File: config.mk
export PLATFORM = ihp-sg13g2
export DESIGN_NAME = serial_shift_right
export DESIGN_NICKNAME = d
export VERILOG_FILES = /design/src/rtl/serial_shift_right.sv
export SDC_FILE = /design/constraint.sdc
export NUM_CORES = 1
export LEC_CHECK = 0
export BUFFER_PORTS_ARGS = -buffer_cell sg13g2_buf_2
export CORE_ASPECT_RATIO = 0.7
export CORE_MARGIN = 20
export CORE_UTILIZATION = 45
export DETAILED_ROUTE_END_ITERATION = 8
export PLACE_DENSITY = 0.67
export SYNTH_ARGS = -nofsm -noshare
export SYNTH_HDL_FRONTEND = slang
export SYNTH_SLANG_ARGS = --single-unit
File: constraint.sdc
create_clock -name clk -period 2.8 [get_ports clk]
set_clock_uncertainty 0.15 [all_clocks]
set_input_delay 0.28 -clock clk [delete_from_list [all_inputs] [get_ports clk]]
set_output_delay 0.28 -clock clk [all_outputs]
set_load 0.02 [all_outputs]
File: src/rtl/serial_shift_right.sv
// serial_shift_right: multi-cycle right shifter. It shifts one bit per clock, in logical
// (zero-fill) or arithmetic (sign-fill) mode.
//
// Ports:
//   clk    - rising-edge clock
//   reset  - asynchronous, active-high reset
//   start  - request pulse; accepted only while idle
//   arith  - 1 = arithmetic shift, 0 = logical shift; captured with start
//   in     - operand, captured with start
//   shamt  - shift amount, captured with start
//   busy   - high while a request is being processed (SHIFT and DONE)
//   done   - one-cycle completion pulse
//   out    - registered result; holds until the next completion
module serial_shift_right #(
    parameter int unsigned WIDTH = 32,
    parameter int unsigned SW    = 5
) (
    input  logic             clk,
    input  logic             reset,
    input  logic             start,
    input  logic             arith,
    input  logic [WIDTH-1:0] in,
    input  logic [SW-1:0]    shamt,
    output logic             busy,
    output logic             done,
    output logic [WIDTH-1:0] out
);

    typedef enum logic [1:0] {
        IDLE  = 2'd0,
        SHIFT = 2'd1,
        DONE  = 2'd2
    } state_e;

    state_e           state_q, state_d;
    logic [SW-1:0]    count_q, count_d;
    logic [WIDTH-1:0] work_q,  work_d;
    logic [WIDTH-1:0] out_q,   out_d;
    logic             fill_q,  fill_d;
    logic             busy_q,  busy_d;
    logic             done_q,  done_d;

    // Next-state and datapath logic.
    always_comb begin
        state_d = state_q;
        count_d = count_q;
        work_d  = work_q;
        out_d   = out_q;
        fill_d  = fill_q;
        busy_d  = 1'b0;
        done_d  = 1'b0;

        case (state_q)
            IDLE: begin
                if (start) begin
                    work_d  = in;
                    count_d = shamt;
                    // The sign bit is only replicated for arithmetic shifts.
                    fill_d  = arith & in[WIDTH-1];
                    state_d = SHIFT;
                end
            end
            SHIFT: begin
                if (count_q != '0) begin
                    work_d  = {fill_q, work_q[WIDTH-1:1]};
                    count_d = count_q - SW'(1);
                end else begin
                    out_d   = work_q;
                    state_d = DONE;
                end
            end
            DONE: begin
                state_d = IDLE;
            end
            default: begin
                state_d = IDLE;
            end
        endcase

        // busy and done are registered, so they are derived from the state being entered.
        busy_d = (state_d != IDLE);
        done_d = (state_d == DONE);
    end

    // State and output registers.
    always_ff @(posedge clk or posedge reset) begin
        if (reset) begin
            state_q <= IDLE;
            count_q <= '0;
            work_q  <= '0;
            out_q   <= '0;
            fill_q  <= 1'b0;
            busy_q  <= 1'b0;
            done_q  <= 1'b0;
        end else begin
            state_q <= state_d;
            count_q <= count_d;
            work_q  <= work_d;
            out_q   <= out_d;
            fill_q  <= fill_d;
            busy_q  <= busy_d;
            done_q  <= done_d;
        end
    end

    assign busy = busy_q;
    assign done = done_q;
    assign out  = out_q;

endmodule

File: ihp-sg13g2_excerpts/config.mk
# Some lines of ihp-sg13g2/config.mk
# A value set with ?= is a default, which the design's own settings replace.
export DONT_USE_CELLS += \
sg13g2_lgcp_1 \
sg13g2_sighold \
sg13g2_slgcp_1 \
sg13g2_dfrbp_2
export MIN_ROUTING_LAYER    ?= Metal2
export MAX_ROUTING_LAYER    ?= Metal5
File: ihp-sg13g2_excerpts/tech.lef
# Some lines of ihp-sg13g2/lef/sg13g2_tech.lef
LAYER Metal1
  TYPE ROUTING ;
  DIRECTION HORIZONTAL ;
  PITCH 0.42 ;
  WIDTH 0.16 ;
END Metal1
LAYER Metal2
  TYPE ROUTING ;
  DIRECTION VERTICAL ;
  PITCH 0.48 ;
  WIDTH 0.20 ;
END Metal2
LAYER Metal3
  TYPE ROUTING ;
  DIRECTION HORIZONTAL ;
  PITCH 0.42 ;
  WIDTH 0.20 ;
END Metal3
LAYER Metal4
  TYPE ROUTING ;
  DIRECTION VERTICAL ;
  PITCH 0.48 ;
  WIDTH 0.20 ;
END Metal4
LAYER Metal5
  TYPE ROUTING ;
  DIRECTION HORIZONTAL ;
  PITCH 0.42 ;
  WIDTH 0.20 ;
END Metal5
# Some lines of ihp-sg13g2/lef/sg13g2_stdcell.lef
SITE CoreSite
  CLASS CORE ;
  SIZE 0.48 BY 3.78 ;
END CoreSite
File: ihp-sg13g2_excerpts/setRC.tcl
# Some lines of ihp-sg13g2/setRC.tcl
# Resistance in kohm and capacitance in pF, per um of wire. Final timing uses extracted values instead.
set_layer_rc -layer Metal2 -resistance 2.53519E-03 -capacitance 1.69121E-04
set_layer_rc -layer Metal3 -resistance 1.54329E-03 -capacitance 1.82832E-04
set_layer_rc -layer Metal4 -resistance 6.31424E-04 -capacitance 1.66454E-04
set_layer_rc -layer Metal5 -resistance 6.84051E-04 -capacitance 8.57431E-05
set_wire_rc -signal -resistance 2.07259E-03 -capacitance 1.73072E-04
set_wire_rc -clock -resistance 2.48603E-03 -capacitance 1.44812E-04
File: ihp-sg13g2_excerpts/cells.lib
/* An excerpt, not the whole library; the values are those that the flow read. Cells: for some kinds
   of gate, the type with the most instances after synthesis (run 1). Some cells of the worst setup
   path after layout (run 1) are included. Some of that path's arcs have their delay table, with
   only the index points near the path's slews and loads. Where several tables fit an arc's edges,
   the slowest sets its delay; tables that set no delay on this path are left out. Further tables
   are examples, with their first few index points only. Other cells, attributes and tables are
   omitted. */
/* ihp-sg13g2/lib/sg13g2_stdcell_typ_1p20V_25C.lib */
library (sg13g2_stdcell_typ_1p20V_25C) {
  delay_model : table_lookup;
  capacitive_load_unit (1,pf);
  leakage_power_unit : "1pW";
  time_unit : "1ns";
  voltage_unit : "1V";
  nom_temperature : 25;
  nom_voltage : 1.2;
  operating_conditions (sg13g2_stdcell_typ_1p20V_25C) {
    process : 1;
    temperature : 25;
    voltage : 1.2;
  }
  lu_table_template (TIMING_DELAY_7x7ds1) {
    variable_1 : input_net_transition;
    variable_2 : total_output_net_capacitance;
  }
  power_lut_template (passive_POWER_7x1ds1) {
    variable_1 : input_transition_time;
  }
  cell (sg13g2_a21o_1) {
    area : 12.7008;
    pin (X) {
      direction : "output";
      function : "((A1*A2)+B1)";
      timing () {
        related_pin : "A1";
        timing_sense : positive_unate;
        timing_type : combinational;
        when : "!B1";
        cell_fall (TIMING_DELAY_7x7ds1) {
          index_1 ("0.0186, 0.0966");
          index_2 ("0.001, 0.0234, 0.039, 0.0648");
          values ( \
            "0.0920313, 0.15567, 0.191379, 0.249237", \
            "0.121914, 0.18623, 0.222115, 0.27992" \
          );
        }
      }
    }
    pin (A1) {
      direction : "input";
      capacitance : 0.00271758;
      rise_capacitance : 0.00270998;
      fall_capacitance : 0.00272519;
    }
    pin (A2) {
      direction : "input";
      capacitance : 0.00280734;
      rise_capacitance : 0.00285139;
      fall_capacitance : 0.00276328;
    }
    pin (B1) {
      direction : "input";
      capacitance : 0.00263163;
      rise_capacitance : 0.00269596;
      fall_capacitance : 0.00256731;
    }
  }
  cell (sg13g2_buf_1) {
    area : 7.2576;
    pin (X) {
      direction : "output";
      function : "A";
      timing () {
        related_pin : "A";
        timing_sense : positive_unate;
        timing_type : combinational;
        cell_rise (TIMING_DELAY_7x7ds1) {
          index_1 ("0.0186, 0.0966, 0.174, 0.3294");
          index_2 ("0.039, 0.0648, 0.108");
          values ( \
            "0.158891, 0.230819, 0.350969", \
            "0.192875, 0.26469, 0.385024", \
            "0.214343, 0.286279, 0.406452", \
            "0.246186, 0.317797, 0.437829" \
          );
        }
      }
    }
    pin (A) {
      direction : "input";
      capacitance : 0.00226339;
      rise_capacitance : 0.00229273;
      fall_capacitance : 0.00223405;
    }
  }
  cell (sg13g2_buf_8) {
    area : 23.5872;
    cell_leakage_power : 692.69;
    pin (X) {
      direction : "output";
      function : "A";
    }
    pin (A) {
      direction : "input";
      capacitance : 0.00856578;
      rise_capacitance : 0.00870885;
      fall_capacitance : 0.00842272;
    }
  }
  cell (sg13g2_dfrbpq_1) {
    area : 48.9888;
    cell_leakage_power : 510.516;
    pin (Q) {
      direction : "output";
      function : "IQ";
    }
    pin (CLK) {
      direction : "input";
      capacitance : 0.00276968;
      rise_capacitance : 0.00296935;
      fall_capacitance : 0.00253673;
      internal_power () {
        rise_power (passive_POWER_7x1ds1) {
          index_1 ("0.0186, 0.0966, 0.174");
          values ( \
            "0.0110468, 0.0106605, 0.0106869" \
          );
        }
      }
    }
    pin (D) {
      direction : "input";
      capacitance : 0.00141962;
      rise_capacitance : 0.00140953;
      fall_capacitance : 0.00142972;
    }
    pin (RESET_B) {
      direction : "input";
      capacitance : 0.00508666;
      rise_capacitance : 0.00509659;
      fall_capacitance : 0.00507838;
    }
    ff (IQ,IQN) {
      clear : "RESET_B'";
      clocked_on : "CLK";
      next_state : "D";
    }
  }
  cell (sg13g2_inv_1) {
    area : 5.4432;
    cell_leakage_power : 63.0032;
    pin (Y) {
      direction : "output";
      function : "!(A)";
    }
    pin (A) {
      direction : "input";
      capacitance : 0.00286745;
      rise_capacitance : 0.0029192;
      fall_capacitance : 0.00281571;
    }
  }
  cell (sg13g2_inv_4) {
    area : 10.8864;
    pin (Y) {
      direction : "output";
      function : "!(A)";
      timing () {
        related_pin : "A";
        timing_sense : negative_unate;
        timing_type : combinational;
        cell_rise (TIMING_DELAY_7x7ds1) {
          index_1 ("0.0186, 0.0966");
          index_2 ("0.001, 0.0936");
          values ( \
            "0.01671, 0.0844096", \
            "0.031066, 0.126824" \
          );
        }
      }
    }
    pin (A) {
      direction : "input";
      capacitance : 0.0112211;
      rise_capacitance : 0.0114223;
      fall_capacitance : 0.0110198;
    }
  }
  cell (sg13g2_mux2_1) {
    area : 18.144;
    cell_leakage_power : 246.339;
    pin (X) {
      direction : "output";
      function : "(!S*A0)+(S*A1)";
    }
    pin (A0) {
      direction : "input";
      capacitance : 0.00278055;
      rise_capacitance : 0.00282301;
      fall_capacitance : 0.00273808;
    }
    pin (A1) {
      direction : "input";
      capacitance : 0.00288461;
      rise_capacitance : 0.0029269;
      fall_capacitance : 0.00284232;
    }
    pin (S) {
      direction : "input";
      capacitance : 0.00505031;
      rise_capacitance : 0.00509659;
      fall_capacitance : 0.00500403;
    }
  }
  cell (sg13g2_nand2b_2) {
    area : 14.5152;
    pin (Y) {
      direction : "output";
      function : "!(!A_N*B)";
      timing () {
        related_pin : "A_N";
        timing_sense : positive_unate;
        timing_type : combinational;
        cell_fall (TIMING_DELAY_7x7ds1) {
          index_1 ("0.0186, 0.0966");
          index_2 ("0.001, 0.0468");
          values ( \
            "0.0842136, 0.188233", \
            "0.122387, 0.226631" \
          );
        }
      }
    }
    pin (A_N) {
      direction : "input";
      capacitance : 0.00219968;
      rise_capacitance : 0.00223209;
      fall_capacitance : 0.00216728;
    }
    pin (B) {
      direction : "input";
      capacitance : 0.00561566;
      rise_capacitance : 0.00570838;
      fall_capacitance : 0.00552294;
    }
  }
  cell (sg13g2_o21ai_1) {
    area : 9.072;
    cell_leakage_power : 126.64;
    pin (Y) {
      direction : "output";
      function : "!((A1+A2)*B1)";
    }
    pin (A1) {
      direction : "input";
      capacitance : 0.00337155;
      rise_capacitance : 0.00346418;
      fall_capacitance : 0.00327892;
    }
    pin (A2) {
      direction : "input";
      capacitance : 0.0033406;
      rise_capacitance : 0.00352754;
      fall_capacitance : 0.00315366;
    }
    pin (B1) {
      direction : "input";
      capacitance : 0.00320963;
      rise_capacitance : 0.00329962;
      fall_capacitance : 0.00311964;
    }
  }
}
# --- Yosys cells after proc, flatten, opt, wreduce, memory -nomap -nowiden ---
# Index checks and enable logic that the tools add are counted.
classes:
  addsub: 1
  eq_ne: 4
  bitwise: 2
  n_reduce_logical: 7
  n_mux: 9
ops:
  columns: ["cell", "count"]
  rows:
  - ["$mux 32", 2]
  - ["$pmux 32 s2", 1]
  - ["$mux 5", 2]
  - ["$pmux 5 s2", 1]
  - ["$reduce_bool 5->1", 1]
  - ["$sub 5x1->5 const B", 1]
  - ["$mux 2", 2]
  - ["$ne 2x2->1 const B", 2]
  - ["$pmux 2 s2", 1]
  - ["$reduce_and 2->1", 2]
  - ["$reduce_bool 2->1", 2]
  - ["$reduce_and 3->1", 1]
  - ["$eq 2x1->1 const B", 1]
  - ["$eq 2x2->1 const B", 1]
  - ["$logic_not 2->1", 1]
  - ["$and 1x1->1", 1]
  - ["$not 1->1", 1]
totals:
  regBits: 74
  word_cells: 30
  output_inout_bits: 34
  inputBits: 41

# --- Longest topological paths before layout ---
# Gate-level depths: netlist (run 1).
depth:
  ltp_word: 4
  mapped_depth: 6
  ltp_nobuf: 5

# --- Least setup slack after synthesis (run 1) ---
# Ideal clock, no wire load.
synth_path:
  kind: "register to register"
  from: "register done (netlist name)"
  to: "register work_q[0]"
  period_less_slack_ps: 1245
  arrival_time_ps: 973
  setup_slack_ps: 1555
  stages_incl_launch_ff: 6
  cell_sequence: "dfrbpq_1 > nand2b_1 > buf_2 > buf_1 > mux2_1 > mux2_1"
synth_rtl:
  columns: ["item", "line_no", "rtl"]
  rows:
  - ["end signal: assignment", "98", "work_q <= work_d;"]
  - ["end: declaration", "37", "logic [WIDTH-1:0] work_q, work_d;"]

# --- Worst setup path in the final report (run 1) ---
layout_path:
  from: "register state_q[0]"
  to: "register work_q[7]"
layout_via:
  elab_chain_len: 3
  word_cells_on_any_way: 7
  cone_classes: "eq/ne (3); mux (1); reduce/logical (3)"
layout_rtl:
  columns: ["item", "line_no", "rtl"]
  rows:
  - ["start: declaration", "35", "state_e state_q, state_d;"]
  - ["start signal: assignment", "96", "state_q <= state_d;"]
  - ["$eq 2x1->1 or $logic_not 2->1 (tied branches)", "53", "case (state_q)"]
  - ["$ne 2x2->1 (no line) or $reduce_bool 2->1 (tied branches)", null, null]
  - ["$reduce_and 3->1 (no line)", null, null]
# Parallel ways exist; a longest one is shown, timed or not.
# A chain may end at the register's enable or synchronous reset.

# --- Cells and area after synthesis (run 1), for the excerpt's cell types ---
synth_cells_by_type:
  columns: ["cell_type", "count", "total_area_um2"]
  rows:
  - ["mux2_1", 93, 1687.4]
  - ["dfrbpq_1", 73, 3576.2]
  - ["o21ai_1", 10, 90.7]
  - ["inv_1", 8, 43.5]
  - ["buf_8", 6, 141.5]
  - ["nand2b_2", 1, 14.5]
  - ["a21o_1", 1, 12.7]
  - ["inv_4", 1, 10.9]
  - ["buf_1", 1, 7.3]
  - ["other types (15)", 29, 322.9]
  - ["all cells", 223, 5907.6]

# --- Cell delays on the worst setup path of the routed design (run 1) ---
# Extracted parasitics: loads include the wires, and delays are computed at the effective capacitance, not at the whole load.
layout_path_start:
  kind: "register to register"
  launch_clock_arrival_ns: 0.3316
layout_arcs:
  columns: ["cell_type", "pins", "edge_in_out", "input_wire_delay_ns", "in_slew_ns", "load_pF", "cell_delay_ns", "t_out_ns"]
  rows:
  - ["dfrbpq_1", "CLK -> Q", "rise -> rise", 0.0000, 0.0348, 0.0218, 0.2247, 0.5562]
  - ["inv_1", "A -> Y", "rise -> fall", 0.0005, 0.0958, 0.0102, 0.0715, 0.6282]
  - ["a21o_1", "A1 -> X", "fall -> fall", 0.0000, 0.0510, 0.0272, 0.1770, 0.8052]
  - ["nand2b_2", "A_N -> Y", "fall -> fall", 0.0002, 0.0961, 0.0252, 0.1772, 0.9825]
  - ["inv_4", "A -> Y", "fall -> rise", 0.0003, 0.0914, 0.0405, 0.0698, 1.0525]
  - ["buf_1", "A -> X", "rise -> rise", 0.0002, 0.0593, 0.0495, 0.2052, 1.2579]
  - ["buf_1", "A -> X", "rise -> rise", 0.0012, 0.2064, 0.0519, 0.2565, 1.5157]
  - ["mux2_1", "S -> X", "rise -> fall", 0.0005, 0.2160, 0.0056, 0.2149, 1.7310]
layout_capture:
  arrival_time_ns: 1.7311
  t_required_ns: 2.8662
  setup_slack_ns: 1.1351

==> results of run 1 <==
-- per-layer routing --
| layer | wire length, µm | share of wire |
|---|---|---|
| Metal5 | 0 | 0 |
| Metal4 | 28 | 0.0028 |
| Metal3 | 5120 | 0.51 |
| Metal2 | 4810 | 0.48 |
-- worst register-to-register path: stages, from the launching register on --
cell and delay, ns:
dfrbpq_1 0.22, inv_1 0.07, a21o_1 0.18, nand2b_2 0.18
inv_4 0.07, buf_1 0.21, buf_1 0.26, mux2_1 0.22
-- per-stage QoR --
step | hold slack (ns) | worst slack, ns
global placement | 0.153 | 1.08
floorplan | 0.129 | 0.891
detailed placement | 0.153 | 1.03
global route | 0.00628 | 1.02
finish | 0.0108 | 1.14
CTS | 0.00539 | 1.12
-- state kept, by name, indices dropped and copies added, names as in the netlist --
signal	count
fill_q	1
done	1
out	32
work_q	32
count_q	5
state_q	1
busy	1
-- synthesized netlist by cell type, drive strengths merged (2+ instances only) --
| cell type | count | area [µm²] |
|---|---|---|
| mux2 | 97 | 1770 |
| inv | 9 | 54.4 |
| o21ai | 10 | 90.7 |
| dfrbpq | 73 | 3580 |
| nor2 | 3 | 21.8 |
| a21oi | 4 | 36.3 |
| nand2b | 2 | 23.6 |
| and2 | 3 | 29.0 |
| nand3 | 2 | 18.1 |
| nand2 | 3 | 25.4 |
| buf | 10 | 176 |
| a22oi | 2 | 21.7 |
-- how the worst max path moves through the flow --
stage	from	end	slack, ns	cells past startpoint
6_report	state_q[0]$_DFF_PP0_	work_q[7]$_DFFE_PP0P_	1.14	7
5_1_grt	state_q[0]$_DFF_PP0_	out[29]$_DFFE_PP0P_	1.02	6
4_1_cts	state_q[0]$_DFF_PP0_	work_q[7]$_DFFE_PP0P_	1.12	7
3_5_place_dp	start	work_q[7]$_DFFE_PP0P_	1.03	8
3_3_place_gp	start	work_q[13]$_DFFE_PP0P_	1.08	8
2_1_floorplan	reset	busy$_DFF_PP0_	0.89	1
-- cell type report --
class | instances | area share
inverter | 9 | 0.00777
clock inverter | 7 | 0.00544
sequential | 73 | 0.510
clock buffer | 17 | 0.0559
timing repair buffer | 98 | 0.121
multi-input combinational | 131 | 0.300
-- cells by family after synthesis --
family,Yosys count
flops,73
simple gates,17
mux,97
compound gates,17
buf+inv,19
-- power by group through the flow --
stage	clock network, mW	logic (mW)	registers, mW
5_1_grt	0.778	1.51	2.40
4_1_cts	0.735	1.42	2.36
6_report	0.722	1.39	2.35
2_1_floorplan	0	1.01	2.44
3_5_place_dp	0	1.42	2.37
3_3_place_gp	0	1.40	2.38
==> run summary, run 1 <==
Reg power frac -> 0.526
DR vias/cell -> 5.99
P&R area growth vs syn -> 18.6%
Cell Int Power -> 3.42 mW
Reg2Reg Setup Slack -> 1.14 ns
Distinct cells, synth -> 24
Normalized max-slew margin -> 0.894
Wire per inst -> 29.7 µm
FF-to-FF End -> work_q[7]$_DFFE_PP0P_
Hold crit path type -> in -> reg
First-pass GRT wire length -> 15300 µm
Num CTS Buffers -> 17
Final WL -> 9970 µm
CP Launch Type -> flop
Vias in the first global route -> 2288
Dpl cell area -> 6580 µm²
Most common cell after layout, fill and taps aside -> mux2_1
Clock network power share -> 0.162
Busiest metal layer after global routing -> Metal2
Fin. max-slew vios -> 0
Fin util -> 0.567
Hold Vio Cnt, Final -> 0
TritonCTS clock tree -> done
Detailed-router iteration count before antenna repair -> 4
Cells after Synth -> 223
Initial Utilization -> 0.478
Post-detail-place hpwl -> 7600 µm
CP peak stage delay -> 0.26 ns
Reg2reg path depth -> 7
Yosys reg bits -> 73
Reg area -> 3580 µm²
# setup viols final -> 0
Ys flop type -> dfrbpq_1
Worst Tran Pin Value -> 0.265 ns
Filler Cells Inserted -> 643
Mapped Area -> 5910 µm²
P_sw -> 1.05 mW
Most used cell, CP -> buf_1
CP Class -> reg -> reg
Max VDD drop -> 5690 µV
Grt Metal4 use -> 0
Worst EP arrival -> 1.73 ns
Net count after synthesis -> 264
Clk buf depth -> 2
Post-route cell area -> 7010 µm²
Simple-Gate Fraction of Synth Area -> 0.0292
Sequential share of the synthesized area -> 0.605
Leak -> 383 nW
CTS root buf -> buf_4
Crit path max-delay cell type -> buf_1
Chip height -> 136 µm
Status -> complete, but fails checks
Max Cap Viol -> 0
Rows -> 24
Main combinational cell family by area after synthesis -> multiplexers
Total power per unit cell area -> 637 nW/µm²
Die area -> 24000 µm²
Antenna violations before repair -> 0
Power, Total -> 4.47 mW
H-tree levels -> 4
Worst Hold Path Cells -> 3
Area of the multi-input gates -> 2100 µm²
Setup TNS -> 0 ns
Hold path startpoint -> shamt[2]
Clock transition at path regs -> 0.03 ns
Placed cell count -> 311
Placeable Area -> 12400 µm²
Commonest non-fill, non-tap cells in the layout -> 93 x mux2_1, 75 x buf_2, 73 x dfrbpq_1, 23 x buf_1, 16 x buf_8
Tmin final -> 1.66 ns
I/O pin cnt -> 75
Xor/xnor share of the synthesized area -> 0
GR Util Metal3 -> 0.108
Ant diodes -> 0
Sw Share -> 0.236
Post-CTS Setup Inserts -> 0
# nets final -> 371
GR Overflow Total -> 0
N_taps -> 0
Avg Cell Area, Syn -> 26.5 µm²
Sum of buffers and inverters on the critical path -> 4
Post-DRT Antenna Nets -> 0
Final Non-Filler Cells -> 335
Hold EP -> count_q[2]$_DFFE_PP0P_
Fmax -> 601 MHz
Die width -> 177 µm
Clock sinks -> 73
Crit path max-delay family -> buffers and inverters
Tcrit/Tclk final -> 0.595
CP Max Fanout -> 8
RR Startpoint -> state_q[0]$_DFF_PP0_
Clock latency on the worst-skew pair -> 0.33 ns
Via count -> 2005
Largest net degree at the start of global routing -> 17
Compound-Gate Fraction of Synth Area -> 0.0273
Port buffer count -> 74
Synth Warn # -> 1
Post-cts resize count -> 0
RePlAce Congestion -> 0.521
# hold bufs at CTS -> 0
Max-fanout violation count -> 1
Critical path cell sequence -> inv_1 > a21o_1 > nand2b_2 > inv_4 > buf_1 > buf_1 > mux2_1
CP required -> 2.87 ns
RSZ-0062 raised after global routing -> false
Initial drt markers -> 83
Combinational share of power -> 0.312
Share of synthesized area spent on multiplexers -> 0.299
Share of cells above drive strength 1 -> 0.304
GRT Resource Usage Total -> 0.0588
Metal2 GRT Util -> 0.129
Residual DRC count -> 0
Violated checks -> max-fanout violations
Crit. End Element -> flop
(Power assumes the default switching activity.)
==> run 2, diff against run 1 <==
==> constraint.sdc (replaced) <==
create_clock -name clk -period 1.6 [get_ports clk]
set_clock_uncertainty 0.15 [all_clocks]
set_input_delay 0.16 -clock clk [delete_from_list [all_inputs] [get_ports clk]]
set_output_delay 0.16 -clock clk [all_outputs]
set_load 0.02 [all_outputs]
==> run 2 against run 1 <==
Net effect:
- the flow still finishes with violations (max-fanout violations)
- non-clock buffer count grew 47
- sequential power rose by 76%
- clock power increased by 72%
- worst setup slack worse by 0.90 ns
- hold slack gained 0.038 ns
- critical path depth is 2 lower
- via count is 6.7% higher
- global-route usage up 0.34 points
- largest cell class unchanged
- final area is 11% higher
- first-iteration DRC count shrank 37%
- largest power group unchanged
- total power increased by 78%
- cell count increased by 14%
==> run summary, run 2 (same netlist as run 1, synthesis figures left out) <==
Status -> complete, but fails checks
Violated checks -> max-fanout violations
Final WL -> 10600 µm
Wl on Metal2 -> 5110 µm
RePlAce Congestion -> 0.528
Tmin final -> 1.37 ns
Die width -> 177 µm
GRT Resource Usage Total -> 0.0621
Leak -> 361 nW
Detailed-router iteration count before antenna repair -> 4
Post-CTS Setup Inserts -> 0
Wire per inst -> 27.7 µm
Ant diodes -> 0
Post-route cell area -> 7750 µm²
Port buffer count -> 74
Placeable Area -> 12400 µm²
Num CTS Buffers -> 17
Antenna violations before repair -> 0
Placed cell count -> 317
TritonCTS clock tree -> done
Setup TNS -> 0 ns
CP Max Fanout -> 8
P&R area growth vs syn -> 31.1%
Routed wl Metal3 -> 5410 µm
Max Cap Viol -> 0
Critical path cell sequence -> nor2b_2 > and2_2 > nand2_2 > buf_1 > mux2_1
First-pass GRT wire length -> 16200 µm
DR vias/cell -> 5.60
Final Non-Filler Cells -> 382
Sw Share -> 0.235
Clock network power share -> 0.156
CP required -> 1.66 ns
Power, Total -> 7.93 mW
Clk buf depth -> 2
CTS root buf -> buf_4
Initial drt markers -> 52
Most common cell after layout, fill and taps aside -> mux2_1
Worst EP arrival -> 1.43 ns
Chip height -> 136 µm
Commonest non-fill, non-tap cells in the layout -> 93 x mux2_1, 83 x buf_2, 73 x dfrbpq_1, 41 x dlygate4sd3_1, 20 x buf_1
Clock transition at path regs -> 0.03 ns
Fin util -> 0.626
Tcrit/Tclk final -> 0.853
P_sw -> 1.86 mW
Rows -> 24
Initial Utilization -> 0.478
# nets final -> 418
H-tree levels -> 4
CP Launch Type -> flop
Fin. max-slew vios -> 0
Cell Int Power -> 6.07 mW
Fmax -> 732 MHz
GR Overflow Total -> 0
Post-DRT Antenna Nets -> 0
Largest net degree at the start of global routing -> 17
Clock sinks -> 73
Hold Vio Cnt, Final -> 0
# setup viols final -> 0
Vias in the first global route -> 2494
Total power per unit cell area -> 1020 nW/µm²
Die area -> 24000 µm²
Crit path max-delay cell type -> dfrbpq_1
Residual DRC count -> 0
Combinational share of power -> 0.323
CP Class -> reg -> reg
Max VDD drop -> 8270 µV
Share of cells above drive strength 1 -> 0.293
Max-fanout violation count -> 1
Reg power frac -> 0.521
I/O pin cnt -> 75
N_taps -> 0
Normalized max-slew margin -> 0.880
Post-detail-place hpwl -> 8060 µm
Worst Tran Pin Value -> 0.302 ns
Post-cts resize count -> 0
Dpl cell area -> 6650 µm²
CP peak stage delay -> 0.22 ns
Hold crit path type -> in -> reg
Clock latency on the worst-skew pair -> 0.33 ns
Crit. End Element -> flop
Wire length on Metal4 -> 50 µm
Via count -> 2139
RSZ-0062 raised after global routing -> false
==> run 2: layout make-up <==
cell class / instances / area (µm²)
fill: 562 / 4620
sequential: 73 / 3580
multi-input combinational: 131 / 2100
timing repair buffer: 145 / 1580
clock buffer: 17 / 392
inverter: 9 / 56.2
clock inverter: 7 / 38.1
==> run 2: worst paths after layout <==
kind | from | to | slack (ns) | cells after the start
setup / recovery | state_q[0]$_DFF_PP0_ | out[29]$_DFFE_PP0P_ | 0.23 | 5
hold / removal | start | busy$_DFF_PP0_ | 0.05 | 4
setup reg to reg | state_q[0]$_DFF_PP0_ | out[29]$_DFFE_PP0P_ | 0.23 | 5
hold reg to reg | count_q[2]$_DFFE_PP0P_ | count_q[2]$_DFFE_PP0P_ | 0.16 | 2
max in group asynchronous | reset | count_q[2]$_DFFE_PP0P_ | 0.54 | 5
min in group asynchronous | reset | out[15]$_DFFE_PP0P_ | 0.30 | 3
==> run 2: timing repair <==
| action | CTS | global route |
|---|---|---|
| setup endpoints to repair | 0 | 0 |
| hold buffers | 41 | 0 |
| endpoints found under the hold margin | 41 | 0 |
==> run 2: critical path, delay by kind of cell (launching register included) <==
family                 cells  cell delay, ns
buffers and inverters      1            0.21
DFF                        1            0.22
muxes                      1            0.17
and+or+nand+nor            3            0.51
==> run 2: through the flow <==
stage	worst slack [ns]	hold WS (ns)
6_report	0.235	0.0483
5_1_grt	0.134	0.0567
4_1_cts	0.224	0.0337
3_5_place_dp	0.236	0.154
3_3_place_gp	0.267	0.150
2_1_floorplan	0.355	0.129
==> run 2: metal layers <==
metal / GRT usage / part of all wire / vias to the layer above
Metal2: 0.138 / 0.48 / 960
Metal1: - / - / 1165
Metal5: 0 / 0 / -
Metal4: 0 / 0.0047 / 0
Metal3: 0.114 / 0.51 / 14
==> run 2: power groups by stage <==
stage / sequential (mW) / clock (mW) / combinational [mW]
final: 4.13 / 1.24 / 2.56
after global routing: 4.22 / 1.33 / 2.78
after CTS: 4.15 / 1.26 / 2.61
after detailed placement: 4.17 / 0 / 2.53
after global placement: 4.16 / 0 / 2.49
after floorplan: 4.27 / 0 / 1.78
==> run 3, diff against run 2 <==
--- a/config.mk
+++ b/config.mk
@@ -5,12 +5,12 @@
 export SDC_FILE = /design/constraint.sdc
 export NUM_CORES = 1
 export LEC_CHECK = 0
-export BUFFER_PORTS_ARGS = -buffer_cell sg13g2_buf_2
 export CORE_ASPECT_RATIO = 0.7
 export CORE_MARGIN = 20
 export CORE_UTILIZATION = 45
 export DETAILED_ROUTE_END_ITERATION = 8
-export PLACE_DENSITY = 0.67
+export DONT_BUFFER_PORTS = 1
+export PLACE_DENSITY = 0.65
 export SYNTH_ARGS = -nofsm -noshare
 export SYNTH_HDL_FRONTEND = slang
 export SYNTH_SLANG_ARGS = --single-unit
==> run 3 against run 2 <==
Net effect:
- total power shrank 2.9%
- the run still ends with max-fanout violations unresolved
- non-clock buffer count shrank 76
- die area is the same
- final area shrank 8.3%
- combinational power shrank 21%
- sequential share of layout area grew 4.2 points
- critical path type unchanged
- critical endpoint is now out[0]$_DFFE_PP0P_
==> run summary, run 3 (same netlist as run 1, synthesis figures left out) <==
GR Overflow Total -> 0
Hold EP -> work_q[0]$_DFFE_PP0P_
Via count -> 1870
Final WS setup -> 0.106 ns
Share of cells above drive strength 1 -> 0.131
Rows -> 24
Die width -> 177 µm
Hold path startpoint -> work_q[0]$_DFFE_PP0P_
Fmax -> 669 MHz
Die area -> 24000 µm²
CP required -> 1.67 ns
Placed cell count -> 239
Leak -> 396 nW
CP Launch Type -> flop
Num CTS Buffers -> 17
RSZ-0062 raised after global routing -> false
CP startpoint -> done$_DFF_PP0_
CP Max Fanout -> 8
Max-fanout violation count -> 1
Antenna violations before repair -> 0
Final WL -> 10100 µm
I/O pin cnt -> 75
Detailed-router iteration count before antenna repair -> 4
Hold crit path type -> reg -> reg
Ant diodes -> 0
Reg2reg path depth -> 6
# nets final -> 342
Post-CTS Setup Inserts -> 0
Fin util -> 0.574
Hold_ws -> 0.173 ns
Residual DRC count -> 0
H-tree levels -> 4
Post-detail-place hpwl -> 7540 µm
FF-to-FF End -> out[0]$_DFFE_PP0P_
# setup viols final -> 0
Worst Hold Path Cells -> 1
Status -> complete, but fails checks
First-pass GRT wire length -> 15600 µm
N_taps -> 0
Place WS -> 0.125 ns
Worst Tran Pin Value -> 0.263 ns
Clock transition at path regs -> 0.03 ns
Tmin final -> 1.49 ns
Total power per unit cell area -> 1080 nW/µm²
CP Class -> reg -> reg
Port buffer count -> 0
Most common cell after layout, fill and taps aside -> mux2_1
Largest net degree at the start of global routing -> 17
Crit. End Element -> flop
RePlAce Congestion -> 0.520
Final Non-Filler Cells -> 306
Clock latency on the worst-skew pair -> 0.33 ns
P&R area growth vs syn -> 20.2%
Placeable Area -> 12400 µm²
Max VDD drop -> 8580 µV
GRT Resource Usage Total -> 0.0607
Wire per inst -> 33.0 µm
Clk buf depth -> 2
Hold Vio Cnt, Final -> 0
Reg2Reg Setup Slack -> 0.11 ns
Worst EP arrival -> 1.56 ns
RR Startpoint -> done$_DFF_PP0_
Post-DRT Antenna Nets -> 0
Commonest non-fill, non-tap cells in the layout -> 93 x mux2_1, 73 x dfrbpq_1, 43 x dlygate4sd3_1, 17 x buf_8
Post-route cell area -> 7100 µm²
DR vias/cell -> 6.11
Initial drt markers -> 90
Tcrit/Tclk final -> 0.934
Violated checks -> max-fanout violations
Normalized max-slew margin -> 0.895
Power, Total -> 7.70 mW
Initial Utilization -> 0.478
Dpl cell area -> 5970 µm²
Fin. max-slew vios -> 0
Setup TNS -> 0 ns
Max Cap Viol -> 0
Clock sinks -> 73
Chip height -> 136 µm
Vias in the first global route -> 2194
CTS root buf -> buf_4
TritonCTS clock tree -> done
[run 3: cell types whose count changed in the layout (fill, tap and decap cells not counted), sizes merged]
cell,change
buf,-78
dlygate4sd3,+2
[run 3: area by class of cell]
type	instances	area (µm²)
clock buffers	17	392
clock inverters	7	38.1
fillers	588	5270
inverters	9	56.2
multi-input cells	131	2100
flip-flops and latches	73	3580
repair buffers	69	938
[run 3: metal layers]
metal | share of wire | vias up | GRT usage | routed length (µm)
Metal1 | - | 1012 | - | -
Metal5 | 0 | - | 0 | 0
Metal3 | 0.51 | 13 | 0.107 | 5130
Metal2 | 0.49 | 845 | 0.138 | 4900
Metal4 | 0.0062 | 0 | 0.000979 | 63
[run 3: critical path, cell delays in order, from the launching register on]
cell,delay [ns]
dfrbpq_1,0.27
nor2b_2,0.21
and2_2,0.17
nand2_2,0.13
buf_4,0.14
buf_2,0.14
mux2_1,0.15
[run 3: worst max-delay path by stage]
stage | cells after the start | to
finish | 6 | out[0]$_DFFE_PP0P_
global route | 6 | out[13]$_DFFE_PP0P_
CTS | 6 | out[14]$_DFFE_PP0P_
detailed placement | 6 | out[14]$_DFFE_PP0P_
global placement | 6 | out[13]$_DFFE_PP0P_
floorplan | 5 | work_q[0]$_DFFE_PP0P_
[run 3: power breakdown]
part	total (mW)	internal, mW	switching [mW]
Clock	1.26	0.766	0.492
Sequential	4.42	3.76	0.655
Combinational	2.02	1.35	0.669
Total	7.70	5.89	1.82
[run 3: repair_timing]
| action | in CTS | in global routing |
|---|---|---|
| hold buffers | 43 | 0 |
| resized for setup | 0 | 0 |
| endpoints found under the hold margin | 42 | 0 |
